$ cat src/rtl/fpu_taylor_seq.sv
// fpu_taylor_seq: Horner-rule sequencer for truncated Taylor kernels.
// Walks the 1/k! coefficient ROM from the highest index down to the lowest,
// issuing acc*y + coef to the shared fused multiply-add unit for each term.
// Words are {Sign, Exp[7:0], Mant[27:0]}; ROM words carry no sign, so the
// sequencer attaches the alternating sign itself.
module fpu_taylor_seq #(
  parameter int CAddrLen = 6,
  parameter int CWordLen = 37
) (
  input  logic                AClkH,
  input  logic                AResetHN,
  input  logic                AReq,
  input  logic [CWordLen-1:0] AArg,
  input  logic [CAddrLen-1:0] AIdxHi,
  input  logic [CAddrLen-1:0] AIdxLo,
  input  logic                AStep2,
  input  logic                ANegAlt,
  output logic                ABusy,
  output logic                ARdy,
  output logic                AErr,
  output logic [CWordLen-1:0] AResult,
  output logic [CAddrLen-1:0] ACoefAddr,
  input  logic [CWordLen-2:0] ACoefData,
  output logic                AMacReq,
  output logic [CWordLen-1:0] AMacA,
  output logic [CWordLen-1:0] AMacB,
  output logic [CWordLen-1:0] AMacC,
  input  logic                AMacAck,
  input  logic                AMacVld,
  input  logic [CWordLen-1:0] AMacRes
);

  typedef enum logic [2:0] {
    ST_IDLE,
    ST_LOAD,
    ST_ISSUE,
    ST_WAIT,
    ST_DONE
  } state_t;

  state_t              r_state;
  logic [CWordLen-1:0] r_y;
  logic [CWordLen-1:0] r_acc;
  logic [CWordLen-1:0] r_result;
  logic [CAddrLen-1:0] r_addr;
  logic [CAddrLen-1:0] r_lo;
  logic                r_step2;
  logic                r_negalt;
  logic                r_par;
  logic                r_bad;
  logic                r_err;
  logic                r_busy;
  logic                r_rdy;
  logic                r_macreq;

  logic [CAddrLen-1:0] w_step;
  logic [CAddrLen:0]   w_lim;
  logic                w_last;
  logic [CAddrLen-1:0] w_addr_nxt;
  logic [CWordLen-1:0] w_coef_sgn;
  logic [1:0]          w_diff_lo;
  logic                w_req_par;
  logic                w_bad;

  // Index stride: odd/even series skip every other coefficient.
  assign w_step     = r_step2 ? CAddrLen'(2) : CAddrLen'(1);

  // The last term is reached once another step would pass below the low
  // index; compared one bit wider so lo + step cannot wrap.
  assign w_lim      = {1'b0, r_lo} + {1'b0, w_step};
  assign w_last     = ({1'b0, r_addr} < w_lim);
  assign w_addr_nxt = r_addr - w_step;

  // Coefficient with its alternating sign applied. The parity bit starts at
  // the term count's LSB so that the term at the low index comes out positive.
  assign w_coef_sgn = {r_negalt & r_par, ACoefData};

  // Only bit 0 of the term count is needed; the low two bits of hi - lo
  // depend only on the low two bits of the operands.
  assign w_diff_lo  = AIdxHi[1:0] - AIdxLo[1:0];
  assign w_req_par  = AStep2 ? w_diff_lo[1] : w_diff_lo[0];
  assign w_bad      = (AIdxHi < AIdxLo);

  assign ABusy      = r_busy;
  assign ARdy       = r_rdy;
  assign AErr       = r_err;
  assign AResult    = r_result;
  assign ACoefAddr  = r_addr;
  assign AMacReq    = r_macreq;
  assign AMacA      = r_acc;
  assign AMacB      = r_y;
  // The addend comes straight from the ROM at the current address, which is
  // frozen while the request is up, so it is as stable as the registers.
  assign AMacC      = r_macreq ? w_coef_sgn : '0;

  // Sequencer: request capture, coefficient load, MAC issue/wait, completion.
  always_ff @(posedge AClkH or negedge AResetHN) begin
    if (!AResetHN) begin
      r_state  <= ST_IDLE;
      r_y      <= '0;
      r_acc    <= '0;
      r_result <= '0;
      r_addr   <= '0;
      r_lo     <= '0;
      r_step2  <= 1'b0;
      r_negalt <= 1'b0;
      r_par    <= 1'b0;
      r_bad    <= 1'b0;
      r_err    <= 1'b0;
      r_busy   <= 1'b0;
      r_rdy    <= 1'b0;
      r_macreq <= 1'b0;
    end else begin
      r_rdy <= 1'b0;
      case (r_state)
        ST_IDLE: begin
          if (AReq) begin
            r_y      <= AArg;
            r_lo     <= AIdxLo;
            r_step2  <= AStep2;
            r_negalt <= ANegAlt;
            r_addr   <= AIdxHi;
            r_par    <= w_req_par;
            r_bad    <= w_bad;
            r_busy   <= 1'b1;
            r_state  <= w_bad ? ST_DONE : ST_LOAD;
          end
        end

        ST_LOAD: begin
          // Highest-order coefficient seeds the accumulator.
          r_acc <= w_coef_sgn;
          r_par <= ~r_par;
          if (w_last) begin
            r_state <= ST_DONE;
          end else begin
            r_addr   <= w_addr_nxt;
            r_macreq <= 1'b1;
            r_state  <= ST_ISSUE;
          end
        end

        ST_ISSUE: begin
          // Results arriving here belong to nobody and are dropped.
          if (AMacAck) begin
            r_macreq <= 1'b0;
            r_state  <= ST_WAIT;
          end
        end

        ST_WAIT: begin
          if (AMacVld) begin
            r_acc <= AMacRes;
            r_par <= ~r_par;
            if (w_last) begin
              r_state <= ST_DONE;
            end else begin
              r_addr   <= w_addr_nxt;
              r_macreq <= 1'b1;
              r_state  <= ST_ISSUE;
            end
          end
        end

        ST_DONE: begin
          r_rdy    <= 1'b1;
          r_err    <= r_bad;
          r_result <= r_bad ? '0 : r_acc;
          r_busy   <= 1'b0;
          r_state  <= ST_IDLE;
        end

        default: begin
          r_macreq <= 1'b0;
          r_busy   <= 1'b0;
          r_state  <= ST_IDLE;
        end
      endcase
    end
  end

endmodule

$ cat config.mk
export PLATFORM = asap7
export DESIGN_NAME = fpu_taylor_seq
export DESIGN_NICKNAME = d
export VERILOG_FILES = /design/src/rtl/fpu_taylor_seq.sv
export SDC_FILE = /design/constraint.sdc
export NUM_CORES = 1
export LEC_CHECK = 0
export ABC_CLOCK_PERIOD_IN_PS = 530
export BUFFER_PORTS_ARGS = -buffer_cell BUFx2_ASAP7_75t_R
export CORE_MARGIN = 1
export CORE_UTILIZATION = 57
export CORNER = TC
export CTS_BUF_LIST = BUFx4_ASAP7_75t_R BUFx8_ASAP7_75t_R
export DETAILED_ROUTE_END_ITERATION = 8
export PLACE_DENSITY = 0.95
export SLEW_MARGIN = 30
export SYNTH_ARGS = -nofsm -noshare
export SYNTH_HDL_FRONTEND = slang
export SYNTH_SLANG_ARGS = --single-unit
$ cat constraint.sdc
# times in ps, capacitances in fF
create_clock -name AClkH -period 530 [get_ports AClkH]
set_input_delay 79.5 -clock AClkH [delete_from_list [all_inputs] [get_ports AClkH]]
set_output_delay 79.5 -clock AClkH [all_outputs]
set_load 2 [all_outputs]
Yosys cells after proc, flatten, opt, wreduce, memory -nomap -nowiden
Cells that the tools add are included.

Word-level logic and storage cells: 67. Bits in registers: 134. Bits of input ports: 129. Output and inout port bits: 158.

Multiplexer cells: 26. Add/subtract/negate cells: 3. Order comparisons: 2. Reductions and logical operators: 11. Bitwise operators: 4. Equality and inequality tests: 7.

Operator list (number): $mux 37 (3); $pmux 37 s2 (1); $mux 6 (3); $pmux 6 s3 (1); $mux 3 (5); $pmux 3 s4 (1); $reduce_and 3->1 (3); $mux 1 (8); $add 6x2->7 (1); $lt 6x7->1 (1); $eq 3x2->1 const B (2); $lt 6x6->1 (1); $ne 2x2->1 const B (3); $reduce_and 2->1 (3); $sub 6x2->6 (1); $pmux 1 s4 (1); $eq 3x1->1 const B (1); $eq 3x3->1 const B (1); $logic_not 3->1 (1); $not 1->1 (3); $pmux 1 s3 (1); $reduce_bool 3->1 (1); $reduce_or 3->1 (1); $mux 2 (1); other kinds (5) (5).

Longest topological paths before layout
Gate-level depths: netlist of the first run.

Depth in word-level cells: 6. Mapped depth: 9. Mapped depth without buffers: 9.

Least setup slack after synthesis of the first run
Ideal clock, no wire load.

Kind: flip-flop to flip-flop. From: register r_step2. To: register r_addr[3], in the netlist ACoefAddr[3]. Path slack: 214.5 ps. Buffers on the path: 2. Data required time: 510.3 ps. Clock period less this slack: 315.5 ps. Arrival time: 295.7 ps. Setup time: 19.7 ps. Stages on the path, launching flop included: 10. Path through: DFFASRHQNx1 -> BUFx6f -> AO21x1 -> OR4x1 -> AND3x1 -> OR4x1 -> OA21x2 -> BUFx6f -> NAND2x1 -> AND3x2.

Word-level cells in the longest chain between the ends: 6. Elaborated cells between the ends (all ways): 7. Classes of those cells: add/sub: 2; order compare: 1; mux: 4.

RTL lines: from (decl) (line 47) `logic r_step2;`; from (signal assigned) (line 120) `r_step2 <= AStep2;`; $mux 2 * (line 66) `assign w_step = r_step2 ? CAddrLen'(2) : CAddrLen'(1);`; $add 6x2->7 (line 70) `assign w_lim = {1'b0, r_lo} + {1'b0, w_step};`; $lt 6x7->1 (line 71) `assign w_last = ({1'b0, r_addr} < w_lim);`; $mux 6 * (line 134, 155); $mux 6 (line 152) `if (AMacVld) begin`; $pmux 6 s3 * (line 115) `case (r_state)`; to (signal assigned) (line 122) `r_addr <= AIdxHi;`; to (signal assigned) (line 137) `r_addr <= w_addr_nxt;`; to (signal assigned) (line 158) `r_addr <= w_addr_nxt;`; to (decl) (line 45) `logic [CAddrLen-1:0] r_addr;`.

Every way passes the cells marked *; elsewhere a longest branch is shown, timed or not. The select of a mux whose other input is x is not followed. A chain may end at the register's enable or synchronous reset.

Final worst setup path of the first run
From: register r_step2. To: register r_addr[2], in the netlist ACoefAddr[2].

Same word-level chain as after synthesis.

==> results of run 1 <==
==> layout make-up <==
type                            instances  area (um2)  share of cell area [%]
Tie cell                              134        5.86                    4.38
Clock inverter                         13        1.22                   0.915
Clock buffer                           19        3.18                    2.38
Inverter                              172        7.55                    5.65
Multi-Input combinational cell        417        40.6                    30.4
Timing Repair Buffer                  294        21.7                    16.2
Tap cell                               98        2.86                    2.14
Sequential cell                       134        50.8                    38.0
==> registers in the layout, indices dropped and copies added, names as in the netlist <==
register	count
AMacA	37
AMacB	37
AResult	37
ACoefAddr	6
r_lo	6
r_state	3
ABusy	1
AErr	1
AMacReq	1
ARdy	1
r_bad	1
r_negalt	1
r_par	1
r_step2	1
==> cells in the final DEF, fill, tap and decap left out, types with 4 or more instances in the layout <==
master	Yosys	routed
BUFx8_ASAP7_75t_R	0	17
DFFASRHQNx1_ASAP7_75t_R	134	134
INVx5_ASAP7_75t_R	0	4
AND3x1_ASAP7_75t_R	47	47
NOR2x1_ASAP7_75t_R	50	50
OR3x1_ASAP7_75t_R	14	14
AOI21x1_ASAP7_75t_R	41	41
INVx4_ASAP7_75t_R	0	4
AOI211x1_ASAP7_75t_R	6	6
AND2x2_ASAP7_75t_R	42	42
BUFx2_ASAP7_75t_R	46	285
OA211x2_ASAP7_75t_R	40	40
BUFx3_ASAP7_75t_R	0	6
NAND2x1_ASAP7_75t_R	43	43
INVx2_ASAP7_75t_R	1	4
OR2x2_ASAP7_75t_R	5	5
MAJx2_ASAP7_75t_R	4	4
INVx1_ASAP7_75t_R	171	170
OA21x2_ASAP7_75t_R	8	8
TIEHIx1_ASAP7_75t_R	1	134
OAI21x1_ASAP7_75t_R	6	6
AO21x1_ASAP7_75t_R	95	95
==> worst paths after layout <==
path	to	slack, ps	depth (start not counted)
worst max-delay path	ACoefAddr[2]	174	7
worst min-delay path	AMacA[4]	19	1
worst max register to register	ACoefAddr[2]	174	7
worst min register to register	r_bad	57	1
max in group asynchronous	AMacA[21]	371	2
min in group AClkH	AMacB[32]	21	2
==> worst max-delay path, stage by stage, from the launching register on <==
cell                     delay [ps]
DFFASRHQNx1_ASAP7_75t_R          88
AO21x1_ASAP7_75t_R               38
OR4x1_ASAP7_75t_R                47
AND3x1_ASAP7_75t_R               23
OR4x1_ASAP7_75t_R                39
OA21x2_ASAP7_75t_R               45
AND5x1_ASAP7_75t_R               35
OR3x1_ASAP7_75t_R                29
==> metrics by stage <==
step | util (%) | area, um2 | hold WS (ps) | power [mW] | setup WS, ps
global placement | 73.0 | 129 | 56.8 | 1.49 | 192
detailed placement | 73.0 | 129 | 57.3 | 1.50 | 187
finish | 75.5 | 134 | 19.1 | 1.75 | 174
floorplan | - | 109 | 56.0 | 1.27 | 215
global route | 75.5 | 134 | 15.2 | 1.81 | 167
CTS | 75.5 | 134 | 19.6 | 1.75 | 178
==> kinds of logic (layout without fill, tap and decap cells) <==
kind of cell / Yosys count / count (layout) / synth area share [%]
compound gates: 199 / 199 / 20.2
xor+xnor: 4 / 4 / 0.624
fa+ha+maj: 5 / 5 / 0.709
buf+inv: 221 / 498 / 11.0
flops: 134 / 134 / 49.4
other cells: 1 / 134 / 0.0426
simple gates: 209 / 209 / 17.9
==> report_power, final <==
part / leakage [nW] / internal (mW) / switching [mW] / total (mW)
combinational: 61.8 / 0.400 / 0.491 / 0.891
clock: 5.78 / 0.127 / 0.125 / 0.252
sequential: 23.4 / 0.505 / 0.106 / 0.611
total: 91.1 / 1.03 / 0.722 / 1.75
==> metal layers <==
metal | global-route usage [%] | part of all wire (%)
M2 | 26.3 | 30
M3 | 25.4 | 50
M4 | 3.68 | 12
M5 | 5.59 | 7.5
M6 | 0 | 0
M7 | 0 | 0
==> flow_summary.html, run 1 <==
<table>
<tr><th>Metric</th><th>Value</th></tr>
<tr><th colspan="2">Cells and area</th></tr>
<tr><td>Count of filler cells inserted in the layout</td><td>about 870</td></tr>
<tr><td>Final nets</td><td>1300</td></tr>
<tr><td>Proportion of layout cells with a drive suffix above 1</td><td>36.5%</td></tr>
<tr><td>Ant. Diodes</td><td>0</td></tr>
<tr><td>Post-Layout Cell Count</td><td>1281</td></tr>
<tr><td>Signed area change from the synthesized netlist to the final layout</td><td>30.2%</td></tr>
<tr><th colspan="2">GRT</th></tr>
<tr><td>Pin count of the biggest net entering global routing</td><td>94</td></tr>
<tr><td>Total Routing Usage GR</td><td>roughly 12%</td></tr>
<tr><td>Via count of the first global-routing pass</td><td>7715</td></tr>
<tr><td>Global-route wire length before repair</td><td>between 3 and 4 mm</td></tr>
<tr><td>Residual overflow from global routing</td><td>0</td></tr>
<tr><th colspan="2">Pwr</th></tr>
<tr><td>Pwr/cell area</td><td>13100 mW/mm2</td></tr>
<tr><td>Peak VDD IR</td><td>4.68 mV</td></tr>
<tr><td>Leakage Power</td><td>roughly 91 nW</td></tr>
<tr><th colspan="2">Place</th></tr>
<tr><td>Placed cell count</td><td>~1200</td></tr>
<tr><td>GP Congestion</td><td>0.572</td></tr>
<tr><td>IO buf count</td><td>286</td></tr>
<tr><td>Final HPWL from detailed placement</td><td>1.89 mm</td></tr>
<tr><th colspan="2">Route</th></tr>
<tr><td>Routed M2 length</td><td>740 um</td></tr>
<tr><td>M3 WL</td><td>1.22 mm</td></tr>
<tr><td>Router iterations before antenna repair</td><td>4</td></tr>
<tr><td>DRT antenna net count</td><td>0</td></tr>
<tr><td>Number of vias in the routed layout</td><td>8342</td></tr>
<tr><td>Routed via count divided by cell count</td><td>6.51</td></tr>
<tr><td>DRC violation total after the first TritonRoute iteration</td><td>171</td></tr>
<tr><td>Detail-routed net length per standard cell</td><td>1.91 um</td></tr>
<tr><td>Total Routed Length</td><td>2.45 mm</td></tr>
<tr><td>Post-detailed-route DRC marker count</td><td>0</td></tr>
<tr><td>M4 layer wire length in the routed design</td><td>306 um</td></tr>
<tr><th colspan="2">Floorplanning</th></tr>
<tr><td>Count of boundary I/O pins</td><td>287</td></tr>
<tr><td>Placeable core region</td><td>177 um2</td></tr>
<tr><td>Placement Rows</td><td>49</td></tr>
<tr><td>Height of the die</td><td>15.4 um</td></tr>
<tr><td>Initial core utilization</td><td>58.0%</td></tr>
<tr><td>Horizontal die dimension</td><td>15.4 um</td></tr>
<tr><td>Full die area</td><td>238 um2</td></tr>
<tr><th colspan="2">Synthesis</th></tr>
<tr><td>Ys async rst share</td><td>100%</td></tr>
<tr><td>Post-synthesis area per instance</td><td>0.133 um2</td></tr>
<tr><td>Synth cell types</td><td>29</td></tr>
<tr><td>Post-Syn Area</td><td>just over 100 um2</td></tr>
<tr><td>Synthesized instance count</td><td>773</td></tr>
<tr><td>Top post-synthesis cells by count</td><td>INVx1_ASAP7_75t_R, DFFASRHQNx1_ASAP7_75t_R, AO21x1_ASAP7_75t_R, NOR2x1_ASAP7_75t_R, AND3x1_ASAP7_75t_R</td></tr>
<tr><td>Proportion of synthesized chip area in sequential cells</td><td>49.4%</td></tr>
<tr><td>Register bit count reported by yosys</td><td>134</td></tr>
<tr><td>Yosys synthesis warning count</td><td>1</td></tr>
<tr><td>Top cells by area, synth</td><td>DFFASRHQNx1_ASAP7_75t_R, AO21x1_ASAP7_75t_R, INVx1_ASAP7_75t_R</td></tr>
<tr><td>Leading cell type by number of instances after synthesis</td><td>INVx1_ASAP7_75t_R</td></tr>
<tr><td>Flip-flop cell with the highest count after synthesis</td><td>DFFASRHQNx1_ASAP7_75t_R</td></tr>
<tr><td>Leading area contributor after synthesis</td><td>DFFASRHQNx1_ASAP7_75t_R</td></tr>
<tr><td>Proportion of netlist area held by the largest area contributor</td><td>49.4%</td></tr>
<tr><th colspan="2">Clock network</th></tr>
<tr><td>TritonCTS clock tree</td><td>done</td></tr>
<tr><td>Setup bufs post-CTS</td><td>0</td></tr>
<tr><td>Count of hold buffers inserted by post-cts repair</td><td>0</td></tr>
<tr><td>Total clock buffers created by CTS</td><td>17</td></tr>
<tr><td>Count of instances resized after the clock tree is built</td><td>0</td></tr>
<tr><td>Master cell of the clock root buffer</td><td>BUFx4_ASAP7_75t_R</td></tr>
<tr><td>H-tree level count</td><td>4</td></tr>
<tr><td>Max Buffers Root-to-Sink</td><td>2</td></tr>
<tr><td>Clk Latency, worst-skew pair</td><td>78 ps</td></tr>
<tr><td>Clock Sinks</td><td>134</td></tr>
<tr><td>Clock input transition at the sequential cells of the worst setup and hold paths</td><td>17 ps</td></tr>
<tr><th colspan="2">Timing</th></tr>
<tr><td>Maximum clock frequency</td><td>2810 MHz</td></tr>
<tr><td>Actual slew at the worst max-slew pin</td><td>192 ps</td></tr>
<tr><td>RSZ-0062 raised after global routing</td><td>false</td></tr>
<tr><td>Final worst clock skew</td><td>5.33 ps</td></tr>
<tr><td>Relative slew margins</td><td>40.0%</td></tr>
<tr><td>Total setup violations reported at the end of the flow</td><td>0</td></tr>
<tr><td>Count of final max-slew check failures</td><td>0</td></tr>
<tr><td>Final worst path period share</td><td>67.2%</td></tr>
<tr><td>Final Hold Fails</td><td>0</td></tr>
<tr><td>Final critical path time including I/O delays and setup</td><td>356 ps</td></tr>
<tr><td>Final setup TNS</td><td>0 ps</td></tr>
<tr><th colspan="2">Setup path</th></tr>
<tr><td>Critical path launch point</td><td>r_step2</td></tr>
<tr><td>Kind of start point of the critical path</td><td>flip-flop</td></tr>
<tr><td>Crit Path Max Fanout</td><td>12</td></tr>
<tr><td>Critical path class</td><td>reg2reg</td></tr>
<tr><td>FF-to-FF Start</td><td>r_step2</td></tr>
<tr><td>Nature of the critical path endpoint</td><td>flip-flop</td></tr>
<tr><td>Arrival time at the worst endpoint</td><td>between 400 and 500 ps</td></tr>
<tr><td>Worst endpoint required time</td><td>600 ps</td></tr>
<tr><th colspan="2">Status</th></tr>
<tr><td>Outcome</td><td>finished, final reports clean</td></tr>
<tr><th colspan="2">Job</th></tr>
<tr><td>Max_cap viols</td><td>0</td></tr>
<tr><th colspan="2">Worst hold path</th></tr>
<tr><td>Hold WC Path Type</td><td>in2async</td></tr>
</table>
Note: power is estimated with default switching activity, not from simulation.
==> run 2, diff against run 1 <==
- ABC_CLOCK_PERIOD_IN_PS: 530 -> 298
- CORE_UTILIZATION: 57 -> 48
- PLACE_DENSITY: 0.95 -> 0.91
- clock period: 530 -> 298 ps (I/O delays scaled with it)
==> run 2 against run 1 <==
Compared with the run above: the flow now finishes with violations (negative setup slack); sequential share of layout area down 2.4 points; non-clock buffer count up 99; final area up 6.9%.
==> flow_summary.html, run 2 (synthesized netlist as in run 1, its figures left out) <==
<table>
<tr><th>Metric</th><th>Value</th></tr>
<tr><th colspan="2">Status</th></tr>
<tr><td>Outcome</td><td>finished, violations left</td></tr>
<tr><td>Violations in the final reports</td><td>negative setup slack</td></tr>
<tr><th colspan="2">GRT</th></tr>
<tr><td>Residual overflow from global routing</td><td>0</td></tr>
<tr><td>Total Routing Usage GR</td><td>12.2%</td></tr>
<tr><td>Via count of the first global-routing pass</td><td>8598</td></tr>
<tr><td>Pin count of the biggest net entering global routing</td><td>47</td></tr>
<tr><td>Global-route wire length before repair</td><td>4.36 mm</td></tr>
<tr><th colspan="2">Timing</th></tr>
<tr><td>Maximum clock frequency</td><td>3180 MHz</td></tr>
<tr><td>Final critical path time including I/O delays and setup</td><td>315 ps</td></tr>
<tr><td>Final worst clock skew</td><td>6.38 ps</td></tr>
<tr><td>Final setup TNS</td><td>-107 ps</td></tr>
<tr><td>Final worst path period share</td><td>106%</td></tr>
<tr><td>RSZ-0062 raised after global routing</td><td>true</td></tr>
<tr><td>Total setup violations reported at the end of the flow</td><td>9</td></tr>
<tr><td>Crit path setup slack, layout</td><td>-16.6 ps</td></tr>
<tr><td>Relative slew margins</td><td>57.4%</td></tr>
<tr><td>Actual slew at the worst max-slew pin</td><td>136 ps</td></tr>
<tr><td>Count of final max-slew check failures</td><td>0</td></tr>
<tr><td>Hold slack final</td><td>between 2 and 3 ps</td></tr>
<tr><td>Final Hold Fails</td><td>0</td></tr>
<tr><th colspan="2">Setup path</th></tr>
<tr><td>Worst endpoint required time</td><td>368 ps</td></tr>
<tr><td>Critical path class</td><td>reg2reg</td></tr>
<tr><td>Sequence of cells on the critical path</td><td>AO21x1 -&gt; OR4x1 -&gt; AND3x1 -&gt; OR4x1 -&gt; OA21x2 -&gt; AND5x1 -&gt; OR3x1</td></tr>
<tr><td>Family of cells with the greatest summed delay on the critical path</td><td>simple AND/OR/NAND/NOR gates</td></tr>
<tr><td>Critical Path Slowest Stage Cell</td><td>DFFASRHQNx1_ASAP7_75t_R</td></tr>
<tr><td>Max stage delay on crit path</td><td>approximately 70 ps</td></tr>
<tr><td>CP Buf/Inv Count</td><td>0</td></tr>
<tr><td>Nature of the critical path endpoint</td><td>flip-flop</td></tr>
<tr><td>Arrival time at the worst endpoint</td><td>roughly 380 ps</td></tr>
<tr><td>Crit Path Max Fanout</td><td>6</td></tr>
<tr><td>Most frequent cell on the critical path</td><td>OR4x1_ASAP7_75t_R</td></tr>
<tr><td>Kind of start point of the critical path</td><td>flip-flop</td></tr>
<tr><th colspan="2">Floorplanning</th></tr>
<tr><td>Count of boundary I/O pins</td><td>287</td></tr>
<tr><td>Full die area</td><td>277 um2</td></tr>
<tr><td>Placeable core region</td><td>209 um2</td></tr>
<tr><td>Horizontal die dimension</td><td>~17 um</td></tr>
<tr><td>Height of the die</td><td>16.6 um</td></tr>
<tr><td>Placement Rows</td><td>53</td></tr>
<tr><td>Initial core utilization</td><td>49.3%</td></tr>
<tr><th colspan="2">Job</th></tr>
<tr><td>Max_cap viols</td><td>0</td></tr>
<tr><th colspan="2">Clock network</th></tr>
<tr><td>H-tree level count</td><td>4</td></tr>
<tr><td>Clock input transition at the sequential cells of the worst setup and hold paths</td><td>20 ps</td></tr>
<tr><td>Clock Sinks</td><td>134</td></tr>
<tr><td>Clk Latency, worst-skew pair</td><td>about 80 ps</td></tr>
<tr><td>Total clock buffers created by CTS</td><td>17</td></tr>
<tr><td>Master cell of the clock root buffer</td><td>BUFx4_ASAP7_75t_R</td></tr>
<tr><td>Max Buffers Root-to-Sink</td><td>2</td></tr>
<tr><td>Setup bufs post-CTS</td><td>0</td></tr>
<tr><td>TritonCTS clock tree</td><td>done</td></tr>
<tr><th colspan="2">Cells and area</th></tr>
<tr><td>Final nets</td><td>1400</td></tr>
<tr><td>Most frequent standard cell in the layout excluding fill and tap cells</td><td>BUFx2_ASAP7_75t_R</td></tr>
<tr><td>Layout Cell Area excl Fill</td><td>143 um2</td></tr>
<tr><td>Proportion of layout cells with a drive suffix above 1</td><td>41.5%</td></tr>
<tr><td>Signed area change from the synthesized netlist to the final layout</td><td>39.1%</td></tr>
<tr><td>Count of filler cells inserted in the layout</td><td>930</td></tr>
<tr><td>Ant. Diodes</td><td>0</td></tr>
<tr><td>Utilization after layout</td><td>between 60% and 70%</td></tr>
<tr><td>Post-Layout Cell Count</td><td>1389</td></tr>
<tr><td>Top library cells by usage in the layout, fill and taps aside</td><td>BUFx2_ASAP7_75t_R, INVx1_ASAP7_75t_R, DFFASRHQNx1_ASAP7_75t_R, TIEHIx1_ASAP7_75t_R, AO21x1_ASAP7_75t_R</td></tr>
<tr><th colspan="2">Route</th></tr>
<tr><td>DRC violation total after the first TritonRoute iteration</td><td>roughly 260</td></tr>
<tr><td>Detail-routed net length per standard cell</td><td>2.06 um</td></tr>
<tr><td>Routed via count divided by cell count</td><td>6.50</td></tr>
<tr><td>Post-detailed-route DRC marker count</td><td>0</td></tr>
<tr><td>Total Routed Length</td><td>2.86 mm</td></tr>
<tr><td>DRT antenna net count</td><td>0</td></tr>
<tr><td>Number of vias in the routed layout</td><td>between 9000 and 10000</td></tr>
<tr><td>Router iterations before antenna repair</td><td>4</td></tr>
<tr><th colspan="2">Place</th></tr>
<tr><td>GP Congestion</td><td>about 0.56</td></tr>
<tr><td>Worst slack after detailed placement</td><td>-13.8 ps</td></tr>
<tr><td>Cell area after placement</td><td>132 um2</td></tr>
<tr><td>IO buf count</td><td>286</td></tr>
<tr><td>Final HPWL from detailed placement</td><td>slightly below 2 mm</td></tr>
<tr><td>Placed cell count</td><td>1280</td></tr>
<tr><th colspan="2">Pwr</th></tr>
<tr><td>Total Power Consumption</td><td>roughly 3.3 mW</td></tr>
<tr><td>Peak VDD IR</td><td>7.51 mV</td></tr>
<tr><td>Pwr/cell area</td><td>22900 mW/mm2</td></tr>
<tr><td>Leakage Power</td><td>around 100 nW</td></tr>
<tr><th colspan="2">Worst hold path</th></tr>
<tr><td>Hold WC Path Type</td><td>in2reg</td></tr>
</table>
[run 2: cell types whose count changed in the layout (fill, tap and decap cells not counted), sizes merged]
cell / delta
BUF: +98
CKINVDC: +3
INV: -2
OA21: +1
[run 2: worst paths after layout]
kind	startpoint	endpoint	slack, ps	cells after the start
min in group asynchronous	AResetHN	AResult[28]	8	3
min reg2reg	AMacA[33]	AMacA[33]	57	1
max reg2reg	r_lo[1]	ACoefAddr[2]	-17	7
max in group asynchronous	AResetHN	AMacB[10]	172	4
max	r_lo[1]	ACoefAddr[2]	-17	7
min	AArg[16]	AMacB[16]	3	3
[run 2: where the power goes]
group | internal, mW | switching, mW
Combinational | 0.789 | 0.939
Clock | 0.227 | 0.247
Sequential | 0.897 | 0.180
Total | 1.91 | 1.37
[run 2: what timing repair did]
item / 4_1_cts / 5_1_grt
cloned: 1 / 0
hold endpoints to repair: 91 / 12
resized for setup: 1 / 3
pin swaps: 2 / 8
hold buffers: 64 / 12
setup endpoints to repair: 16 / 45
[run 2: final cells by class]
type / instances / area (um2) / share of cell area (%)
flip-flops and latches: 134 / 50.8 / 35.5
multi-input cells: 418 / 40.7 / 28.5
repair buffers: 393 / 29.8 / 20.8
inverters: 172 / 7.55 / 5.28
tie cells: 134 / 5.86 / 4.10
well taps: 106 / 3.09 / 2.16
clock buffers: 18 / 3.08 / 2.15
clock inverters: 14 / 2.08 / 1.46
[run 2: worst min-delay path, stage by stage]
cell	delay [ps]
BUFx2_ASAP7_75t_R	15
BUFx2_ASAP7_75t_R	18
AO21x1_ASAP7_75t_R	20
[run 2: metal layers]
| metal | share of wire (%) | vias up | GRT usage, % | wire (um) |
|---|---|---|---|---|
| M7 | 0 | - | 0 | 0 |
| M6 | 0 | 0 | 0 | 0 |
| M5 | 7.1 | 0 | 5.41 | 202 |
| M4 | 12 | 217 | 4.36 | 349 |
| M3 | 52 | 857 | 26.2 | 1500 |
| M2 | 28 | 4658 | 23.9 | 812 |
| M1 | - | 3300 | - | - |
